===== config.mk =====
export PLATFORM = asap7
export DESIGN_NAME = if_stage
export DESIGN_NICKNAME = d
export VERILOG_FILES = /design/src/rtl/if_stage.sv
export SDC_FILE = /design/constraint.sdc
export NUM_CORES = 1
export LEC_CHECK = 0
export BUFFER_PORTS_ARGS = -buffer_cell BUFx2_ASAP7_75t_R
export CORE_ASPECT_RATIO = 0.6
export CORE_MARGIN = 2
export CORE_UTILIZATION = 40
export CORNER = BC
export CTS_CLUSTER_SIZE = 20
export DETAILED_ROUTE_END_ITERATION = 7
export GPL_ROUTABILITY_DRIVEN = 0
export GPL_TIMING_DRIVEN = 0
export PLACE_DENSITY = 0.78
export SLEW_MARGIN = 20
export SYNTH_ARGS = -nofsm -noshare
export SYNTH_HDL_FRONTEND = slang
export SYNTH_SLANG_ARGS = --single-unit

===== constraint.sdc =====
# times in ps, capacitances in fF
create_clock -name clk -period 380 [get_ports clk]
set_clock_uncertainty 15 [all_clocks]
set_input_delay 57 -clock clk [delete_from_list [all_inputs] [get_ports clk]]
set_output_delay 57 -clock clk [all_outputs]
set_load 2 [all_outputs]

===== src/rtl/if_stage.sv =====
// Instruction-fetch stage: owns the PC, selects the next fetch address and
// loads the IF/ID pipeline register with stall and bubble control.
module if_stage #(
  parameter int                    ADDR_WIDTH  = 32,
  parameter int                    INST_WIDTH  = 32,
  parameter logic [ADDR_WIDTH-1:0] RESET_PC    = 32'h0000_0000,
  parameter logic [ADDR_WIDTH-1:0] TRAP_VECTOR = 32'h0000_012C,
  parameter logic [INST_WIDTH-1:0] NOP_INSTR   = 32'h0000_0013
) (
  input  logic                  clk,
  input  logic                  rst,
  output logic [ADDR_WIDTH-1:0] imem_addr,
  input  logic [INST_WIDTH-1:0] imem_instr,
  input  logic                  stall_f,
  input  logic                  stall_d,
  input  logic                  flush_d,
  input  logic                  branch_taken,
  input  logic [ADDR_WIDTH-1:0] branch_target,
  input  logic                  trap_req,
  input  logic                  mret_req,
  input  logic [ADDR_WIDTH-1:0] mepc,
  output logic [ADDR_WIDTH-1:0] pc_f,
  output logic [ADDR_WIDTH-1:0] pc_d,
  output logic [ADDR_WIDTH-1:0] pc_plus4_d,
  output logic [INST_WIDTH-1:0] instr_d,
  output logic                  valid_d,
  output logic                  misaligned_f
);

  localparam logic [ADDR_WIDTH-1:0] FOUR = ADDR_WIDTH'(4);

  logic [ADDR_WIDTH-1:0] pc_q;
  logic [ADDR_WIDTH-1:0] pc_plus4;
  logic [ADDR_WIDTH-1:0] raw_target;
  logic [ADDR_WIDTH-1:0] pc_next;
  logic                  redirect;
  logic                  misaligned_q;

  assign redirect = trap_req | mret_req | branch_taken;
  assign pc_plus4 = pc_q + FOUR;  // wraps modulo 2^ADDR_WIDTH

  // Redirect source priority: trap entry, then mret return, then branch.
  always_comb begin
    // NOTE: every combinational output gets a default first so no latch is inferred.
    raw_target = branch_target;
    if (trap_req)      raw_target = TRAP_VECTOR;
    else if (mret_req) raw_target = mepc;
  end

  always_comb begin
    pc_next = pc_plus4;
    if (redirect)     pc_next = {raw_target[ADDR_WIDTH-1:2], 2'b00};
    else if (stall_f) pc_next = pc_q;
  end

  always_ff @(posedge clk or posedge rst) begin
    if (rst) begin
      pc_q         <= RESET_PC;
      misaligned_q <= 1'b0;
    end else begin
      // NOTE: sequential state uses non-blocking assignments so all registers update together.
      pc_q         <= pc_next;
      misaligned_q <= redirect && (raw_target[1:0] != 2'b00);
    end
  end

  // IF/ID register; a redirect squashes the wrong-path fetch even under stall_d.
  always_ff @(posedge clk or posedge rst) begin
    if (rst) begin
      pc_d       <= '0;
      pc_plus4_d <= FOUR;
      instr_d    <= NOP_INSTR;
      valid_d    <= 1'b0;
    end else if (redirect || flush_d) begin
      pc_d       <= pc_q;
      pc_plus4_d <= pc_plus4;
      instr_d    <= NOP_INSTR;
      valid_d    <= 1'b0;
    end else if (!stall_d) begin
      pc_d       <= pc_q;
      pc_plus4_d <= pc_plus4;
      instr_d    <= imem_instr;
      valid_d    <= 1'b1;
    end
  end

  assign imem_addr    = pc_q;
  assign pc_f         = pc_q;
  assign misaligned_f = misaligned_q;

endmodule

==> impl_metrics.toml, run 1 <==
[power]
p_int_w = 0.000970
power_frac_comb = 0.222
ir_drop_mv = 3.87
power_frac_seq = 0.288
p_leak_nw = 75.4
power_frac_clock = 0.490
switching_share = 0.280
power.density_mw_per_mm2 = 9710
power_w = 0.00135
power.switching_w = 0.000377

[global_route]
grt_first_pass_wirelength_mm = 4.80
gr-total-overflow = 0
grt_max_degree = 47
track_usage = 0.0956
grt_pass1_vias = 8198

[critical_path]
startpoint_type = "flop"
critPathSlowestCell = "DFFASRHQNx1"
cpLargestDelayFamily = "simple AND/OR/NAND/NOR gates"
r2r-start = "imem_addr[5]"
endpoint_kind = "flop"
cp_max_fo = 10
arrival_ps = 310
worst_path_largest_cell_delay_ps = 55
worstSetupPathType = "reg -> reg"
cp_cell_sequence = "OR5x1 > BUFx3 > OR4x2 > BUFx6f > OR4x1 > AO21x1 > AOI22x1"
required_ps = 412
crit_buf_inv = 2
cp-startpoint = "imem_addr[5]"

[sta]
timing.final.hold_violations = 0
fin_worst_hold_slack_ps = 2.20
setup_viol = 0
final_max_slew_viol_count = 0
fin_tns_setup_ps = 0
setup_ws_ps = 102
relSlewSlack = 0.658
grt_setup_unrepaired = "false"
fin_crit_sh = 0.732
min_period_ps = 278
worst_pin_slew_ps = 109
fmax_mhz = 3590

[floorplanning]
initial_core_util = 0.414
rows = 45
die_h_um = 16.5
die_w_um = 24.9
top_level_ports = 266
core-area_um2 = 253
dieArea_um2 = 411

[detailed_routing]
dr_total_vias = 9070
drt_iter0_drc = 192
drc = 0
routedWlPerCell_um = 2.52
dr_wl_m4_um = 528
vias_per_cell = 6.88
wl_m3_mm = 1.34
ant_nets = 0
routed_wl_mm = 3.32
wl_m2_mm = 1.17
firstDrtPassIters = 4

[placement]
place_hpwl_mm = 2.69
placement.io_buffers = 255
dpl_worst_slack_ps = 80.0

[clocking]
cts_buffers = 17
clock-sinks = 124
cts_setup_buffers = 0
clkLatencyLatePin_ps = 63
cts-root-buf = "BUFx4"
holdBufCountCts = 3
ctsResizeCount = 0
path_clk_slew_ps = 11
htreeDepth = 4
clk_path_buf_depth = 2
cts_tree = "built"

[layout]
fill_cells = 1397
multi_input_area_um2 = 44.9
ff_latch_area_um2 = 47.0
antenna_cells_inserted = 0
utilization = 0.549
final_nets = 1320
drive_gt1_frac = 0.464
area_delta_synth_final_pct = 32.6

[run]
drv_cap = 0

[synthesis]
synth_warnings = 1
synth_ff_type = "DFFASRHQNx1"
syn_area_um2 = 105
synth_seq_cells = 124
netlist.top_cell.by_area = "DFFASRHQNx1"
yosys.area.top_type_share = 0.449
synth-async-reset-ratio = 1.00
yosysUniqueCellTypes = 35
ys_seq_area_frac = 0.449
synth_area_leaders = "DFFASRHQNx1 45%, AND2x2 8.7%, AO21x1 7.9%"
syn_inst = 807
avgSynthCellArea_um2 = 0.130

[hold_path]
hp-class = "in -> async"

[run_status]
status = "completed"
-- logic make-up (layout without fill, tap and decap cells) --
logic type             count (synthesis)  count (layout)  synth area share
XOR/XNOR                              20              20            0.0312
other                                  2             132          0.000836
AND/OR/NAND/NOR                      246             246             0.211
flip-flops                           124             124             0.449
buffers and inverters                222             513             0.121
AO/OA/AOI/OAI                        193             193             0.187
-- synth_stat cells, types with 2 or more instances --
cell type / instances
AND3x1: 13
OR3x1: 59
OR2x2: 17
OA21x2: 36
OA211x2: 5
AO21x1: 95
AOI22x1: 5
XNOR2x1: 4
AO21x2: 2
AOI21x1: 11
BUFx6f: 2
DFFASRHQNx1: 124
AO32x1: 14
OR4x1: 10
NAND2x1: 25
XNOR2x2: 15
AO22x1: 4
AND2x2: 104
OA22x2: 3
OAI21x1: 15
BUFx2: 87
INVx1: 129
BUFx3: 3
NOR3x1: 4
NOR2x1: 11
-- stage by stage --
| stage | cells | cell area [um^2] |
|---|---|---|
| final | 1318 | 139 |
| after global routing | 1318 | 139 |
| after CTS | 1318 | 139 |
| after detailed placement | 1284 | 132 |
| after global placement | 1282 | 132 |
| after floorplan | 937 | 110 |
-- tightest hold or removal path, cell delays in order --
cell	delay, ps
BUFx2	10
BUFx2	13
INVx3	24
-- path summary, 6_finish.rpt --
| check | slack, ps | cells after the start | end |
|---|---|---|---|
| min in group clk | 4 | 3 | instr_d[21] |
| worst min register to register | 25 | 1 | pc_plus4_d[7] |
| max in group asynchronous | 203 | 5 | pc_plus4_d[2] |
| worst max-delay path | 102 | 7 | imem_addr[20] |
| worst max register to register | 102 | 7 | imem_addr[20] |
| worst min-delay path | 2 | 3 | instr_d[5] |
-- layout by cell type (no fill, tap or decap), types with 16 or more instances in the layout --
| cell | Yosys | final |
|---|---|---|
| TIEHIx1 | 1 | 124 |
| BUFx10 | 0 | 16 |
| NAND2x1 | 25 | 25 |
| DFFASRHQNx1 | 124 | 124 |
| OR3x1 | 59 | 59 |
| INVx1 | 129 | 128 |
| AO21x1 | 95 | 95 |
| BUFx2 | 87 | 345 |
| AND2x2 | 104 | 104 |
| OA21x2 | 36 | 36 |
| OR2x2 | 17 | 17 |
-- routing by layer --
metal,global-route usage,vias up,part of all wire
M3,0.163,808,0.40
M4,0.0543,205,0.16
M5,0.0446,0,0.087
M2,0.213,4822,0.35
M6,0,0,0
M7,0,-,0
M1,-,3235,-
-- power by group through the flow --
stage | clock network, W | logic, W | registers (W)
after floorplan | 0 | 0.000197 | 0.000393
after detailed placement | 0 | 0.000298 | 0.000395
final | 0.000659 | 0.000299 | 0.000388
after CTS | 0.000664 | 0.000300 | 0.000388
after global routing | 0.000681 | 0.000314 | 0.000389
after global placement | 0 | 0.000293 | 0.000395
-- sequential cells by signal, summed over array words and instances (netlist names) --
name	cells
imem_addr	30
instr_d	32
misaligned_f	1
pc_d	30
pc_plus4_d	30
valid_d	1
-- cell type report --
class	count	share of cell area
flip-flops and latches	124	0.339
multi-input cells	459	0.323
repair buffers	260	0.140
plain buffers	93	0.0506
clock buffers	31	0.0453
tie cells	132	0.0416
inverters	129	0.0409
well taps	90	0.0189
Power figures use the tool's default switching activity.
==> inputs of run 2 (changes only) <==
- PLACE_DENSITY: 0.78 -> 0.76
- clock period: 380 -> 267 ps (I/O delays scaled with it)
==> impl_metrics.toml, run 2 (synthesized netlist as in run 1, its figures left out) <==
[placement]
dpl_worst_slack_ps = -15.6
place_hpwl_mm = 2.65
postPlaceCellArea_um2 = 132
placement.io_buffers = 255

[layout]
final_common_cell = "BUFx2"
regMostFlops = "instr_d"
antenna_cells_inserted = 0
final_nets = 1441
area_delta_synth_final_pct = 40.6
fill_cells = 1360
drive_gt1_frac = 0.513
stdcell_area_um2 = 147
largest_reg_flops = 32
layout_common_cells = "454 x BUFx2, 128 x INVx1, 124 x DFFASRHQNx1, 124 x TIEHIx1, 104 x AND2x2"

[sta]
min_period_ps = 262
timing.final.hold_violations = 0
setup_ws_ps = 4.55
grt_setup_unrepaired = "true"
fmax_mhz = 3810
fin_worst_hold_slack_ps = 2.52
worst_pin_slew_ps = 109
setup_viol = 0
fin_crit_sh = 0.983
relSlewSlack = 0.660
final_max_slew_viol_count = 0

[detailed_routing]
ant_nets = 0
firstDrtPassIters = 4
drc = 0
dr_total_vias = 9610
routed_wl_mm = 3.41
vias_per_cell = 6.67
drt_iter0_drc = 219
routedWlPerCell_um = 2.37

[critical_path]
worstSetupPathType = "reg -> reg"
reg2regPathDepth = 8
r2r-start = "imem_addr[3]"
cp_max_fo = 7
regToRegEndpoint = "pc_plus4_d[25]"
arrival_ps = 296
endpoint_kind = "flop"
required_ps = 301
startpoint_type = "flop"
reg2reg_setup_slack_ps = 5

[clocking]
cts_buffers = 17
cts_tree = "built"
clk_path_buf_depth = 2
htreeDepth = 4
path_clk_slew_ps = 11
clkLatencyLatePin_ps = 63
cts-root-buf = "BUFx4"
clock-sinks = 124

[global_route]
grt_pass1_vias = 8554
gr-total-overflow = 0
track_usage = 0.0975
grt_first_pass_wirelength_mm = 4.92
grt_max_degree = 47

[power]
ir_drop_mv = 4.63
p_leak_nw = 80.8
power_w = 0.00187
power.density_mw_per_mm2 = 12700

[hold_path]
hold_path_depth = 4
whs_endpoint = "instr_d[0]"
hp-start = "imem_instr[0]"
hp-class = "in -> reg"

[floorplanning]
die_w_um = 24.9
initial_core_util = 0.414
rows = 45
top_level_ports = 266
core-area_um2 = 253
dieArea_um2 = 411
die_h_um = 16.5

[run]
drv_cap = 0

[run_status]
status = "completed"
[run 2: critical path, cell delays in order (launching register included)]
cell and delay, ps:
DFFASRHQNx1 42, BUFx6f 17, OR5x1 28, BUFx3 18, OR4x2 38, BUFx6f 17, OR4x1 34, XNOR2x2 24
AO21x1 13
[run 2: how the worst max path moves through the flow]
| stage | from | end | slack [ps] | depth (start not counted) |
|---|---|---|---|---|
| floorplan | imem_addr[3] | imem_addr[20] | 13 | 8 |
| global placement | rst | pc_plus4_d[2] | -29 | 2 |
| detailed placement | mret_req | pc_d[13] | -16 | 9 |
| CTS | imem_addr[2] | pc_plus4_d[25] | 2 | 8 |
| global route | imem_addr[2] | pc_plus4_d[25] | -2 | 8 |
| finish | imem_addr[3] | pc_plus4_d[25] | 5 | 8 |
[run 2: timing repair]
item                       CTS  global route
resized for setup            0             1
pin swaps                    1             3
hold buffers               110             2
setup endpoints to repair    7            11
setup buffers                2            10
hold endpoints to repair    85             2
[run 2: final cells by class]
type | instances | area, um^2 | share of cell area
multi-input combinational | 459 | 44.9 | 0.305
buffer | 93 | 7.04 | 0.0479
inverter | 129 | 5.67 | 0.0386
sequential | 124 | 47.0 | 0.320
clock buffer | 25 | 5.00 | 0.0340
tap | 90 | 2.62 | 0.0178
tie | 132 | 5.77 | 0.0393
timing repair buffer | 381 | 28.5 | 0.194
clock inverter | 7 | 0.569 | 0.00387
[run 2: per-stage QoR]
stage / setup TNS (ps) / utilization / instances
floorplan: 0 / - / 937
global placement: -242 / 0.521 / 1282
detailed placement: -200 / 0.523 / 1284
CTS: 0 / 0.578 / 1428
global route: -2.35 / 0.582 / 1440
finish: 0 / 0.582 / 1440
[run 2: power by group]
part           leakage, nW  switching (W)  internal, W
registers             13.4      0.0000247     0.000526
logic                 62.3       0.000237     0.000235
clock network         5.14       0.000312     0.000534
total                 80.8       0.000574      0.00130
[run 2: metal layers]
| metal | share of wire | vias up | track usage | wire length (um) |
|---|---|---|---|---|
| M3 | 0.41 | 865 | 0.170 | 1410 |
| M7 | 0 | - | 0 | 0 |
| M1 | - | 3478 | - | - |
| M6 | 0 | 0 | 0 | 0 |
| M4 | 0.15 | 209 | 0.0463 | 516 |
| M5 | 0.081 | 0 | 0.0424 | 276 |
| M2 | 0.35 | 5058 | 0.223 | 1210 |
==> inputs of run 3 (changes only) <==
- CORE_UTILIZATION: 40 -> 45
- PLACE_DENSITY: 0.76 -> 0.83
==> impl_metrics.toml, run 3 (synthesized netlist as in run 1, its figures left out) <==
[sta]
timing.final.hold_violations = 0
final_max_slew_viol_count = 0
fin_crit_sh = 0.990
worst_pin_slew_ps = 107
setup_viol = 0
fin_tns_setup_ps = 0
grt_setup_unrepaired = "false"
fmax_mhz = 3780
min_period_ps = 264
relSlewSlack = 0.666

[critical_path]
arrival_ps = 296
endpoint_kind = "flop"
regToRegEndpoint = "pc_plus4_d[25]"
cp_max_fo = 9
reg2regPathDepth = 8
crit_end = "pc_plus4_d[25]"
startpoint_type = "flop"
cp_common_cell = "BUFx6f"
crit_buf_inv = 3
cp-startpoint = "imem_addr[2]"
cpLargestDelayFamily = "simple AND/OR/NAND/NOR gates"
worstSetupPathType = "reg -> reg"
worst_path_largest_cell_delay_ps = 42
required_ps = 299
cp_cell_sequence = "BUFx6f > OR5x1 > BUFx3 > OR4x2 > BUFx6f > OR4x1 > XNOR2x2 > AO21x1"
reg2reg_setup_slack_ps = 3
path_depth = 8
r2r-start = "imem_addr[2]"
critPathSlowestCell = "DFFASRHQNx1"

[clocking]
clock-sinks = 124
htreeDepth = 4
clk_path_buf_depth = 2
path_clk_slew_ps = 11
cts-root-buf = "BUFx4"
clkLatencyLatePin_ps = 62
cts_tree = "built"
cts_buffers = 17

[layout]
final_nets = 1430
utilization = 0.638
regMostFlops = "instr_d"
antenna_cells_inserted = 0
finalNonFillerCells = 1422
drive_gt1_frac = 0.507
final_common_cell = "BUFx2"
stdcell_area_um2 = 145
fill_cells = 1197
layout_common_cells = "454 x BUFx2, 128 x INVx1, 124 x DFFASRHQNx1, 124 x TIEHIx1, 104 x AND2x2"
area_delta_synth_final_pct = 38.8
largest_reg_flops = 32

[detailed_routing]
drc = 0
vias_per_cell = 6.70
drt_iter0_drc = 269
dr_total_vias = 9531
firstDrtPassIters = 4
ant_nets = 0
routedWlPerCell_um = 2.35
routed_wl_mm = 3.35

[global_route]
grt_max_degree = 46
grt_first_pass_wirelength_mm = 4.89
track_usage = 0.105
gr-total-overflow = 0
grt_pass1_vias = 8724

[run]
drv_cap = 0

[power]
power.density_mw_per_mm2 = 12100
power_w = 0.00175
ir_drop_mv = 5.69
p_leak_nw = 79.4

[hold_path]
hp-class = "in -> reg"

[placement]
postPlaceCellArea_um2 = 132
placement.io_buffers = 255
place_hpwl_mm = 2.59
dp.cells = 1280

[floorplanning]
die_h_um = 15.8
dieArea_um2 = 374
rows = 43
top_level_ports = 266
core-area_um2 = 228
die_w_um = 23.7
initial_core_util = 0.460

[run_status]
status = "completed"
run 3: cell type report:
class | instances | area, um^2 | area share
flip-flops and latches | 124 | 47.0 | 0.324
multi-input cells | 459 | 44.9 | 0.309
repair buffers | 370 | 27.7 | 0.190
plain buffers | 93 | 7.04 | 0.0485
tie cells | 132 | 5.77 | 0.0398
inverters | 129 | 5.67 | 0.0391
clock buffers | 28 | 4.59 | 0.0316
well taps | 86 | 2.51 | 0.0173
clock inverters | 1 | 0.0729 | 0.000502
run 3: report_power, final:
group / leakage [nW] / total [W] / internal, W / switching, W
sequential: 13.4 / 0.000552 / 0.000527 / 0.0000249
combinational: 61.8 / 0.000466 / 0.000230 / 0.000236
clock: 4.21 / 0.000732 / 0.000460 / 0.000272
run 3: per-layer routing:
layer | up-vias | global-route usage | wire length, um
M1 | 3454 | - | -
M7 | - | 0 | 0
M6 | 0 | 0 | 0
M4 | 205 | 0.0551 | 526
M2 | 4966 | 0.231 | 1140
M5 | 2 | 0.0427 | 248
M3 | 904 | 0.192 | 1440
run 3: worst min-delay path by stage:
stage,startpoint,slack [ps],end,depth (start not counted)
after floorplan,pc_plus4_d[7],23,pc_plus4_d[7],1
after global placement,pc_plus4_d[7],24,pc_plus4_d[7],1
after detailed placement,pc_d[2],25,pc_d[2],1
after CTS,branch_target[3],0.1,imem_addr[3],5
after global routing,imem_instr[9],0.1,instr_d[9],4
final,branch_target[30],2,imem_addr[30],4
run 3: what timing repair did:
| item | CTS | global route |
|---|---|---|
| hold endpoints to repair | 90 | 2 |
| resized for setup | 0 | 1 |
| setup buffers | 2 | 7 |
| endpoints found under the setup margin | 7 | 3 |
| hold buffers | 101 | 3 |
| pin swaps | 1 | 2 |
run 3: through the flow:
step	worst slack [ps]	hold WS, ps
after floorplan	12.5	23.0
after global placement	-27.5	24.5
after detailed placement	-15.1	25.0
after CTS	0.927	0.132
after global routing	0.0129	0.134
final	2.72	2.22
run 3: worst min-delay path, delay by kind of cell:
| kind | cells | cell delay, ps |
|---|---|---|
| buf+inv | 1 | 10 |
| compound gates | 3 | 40 |
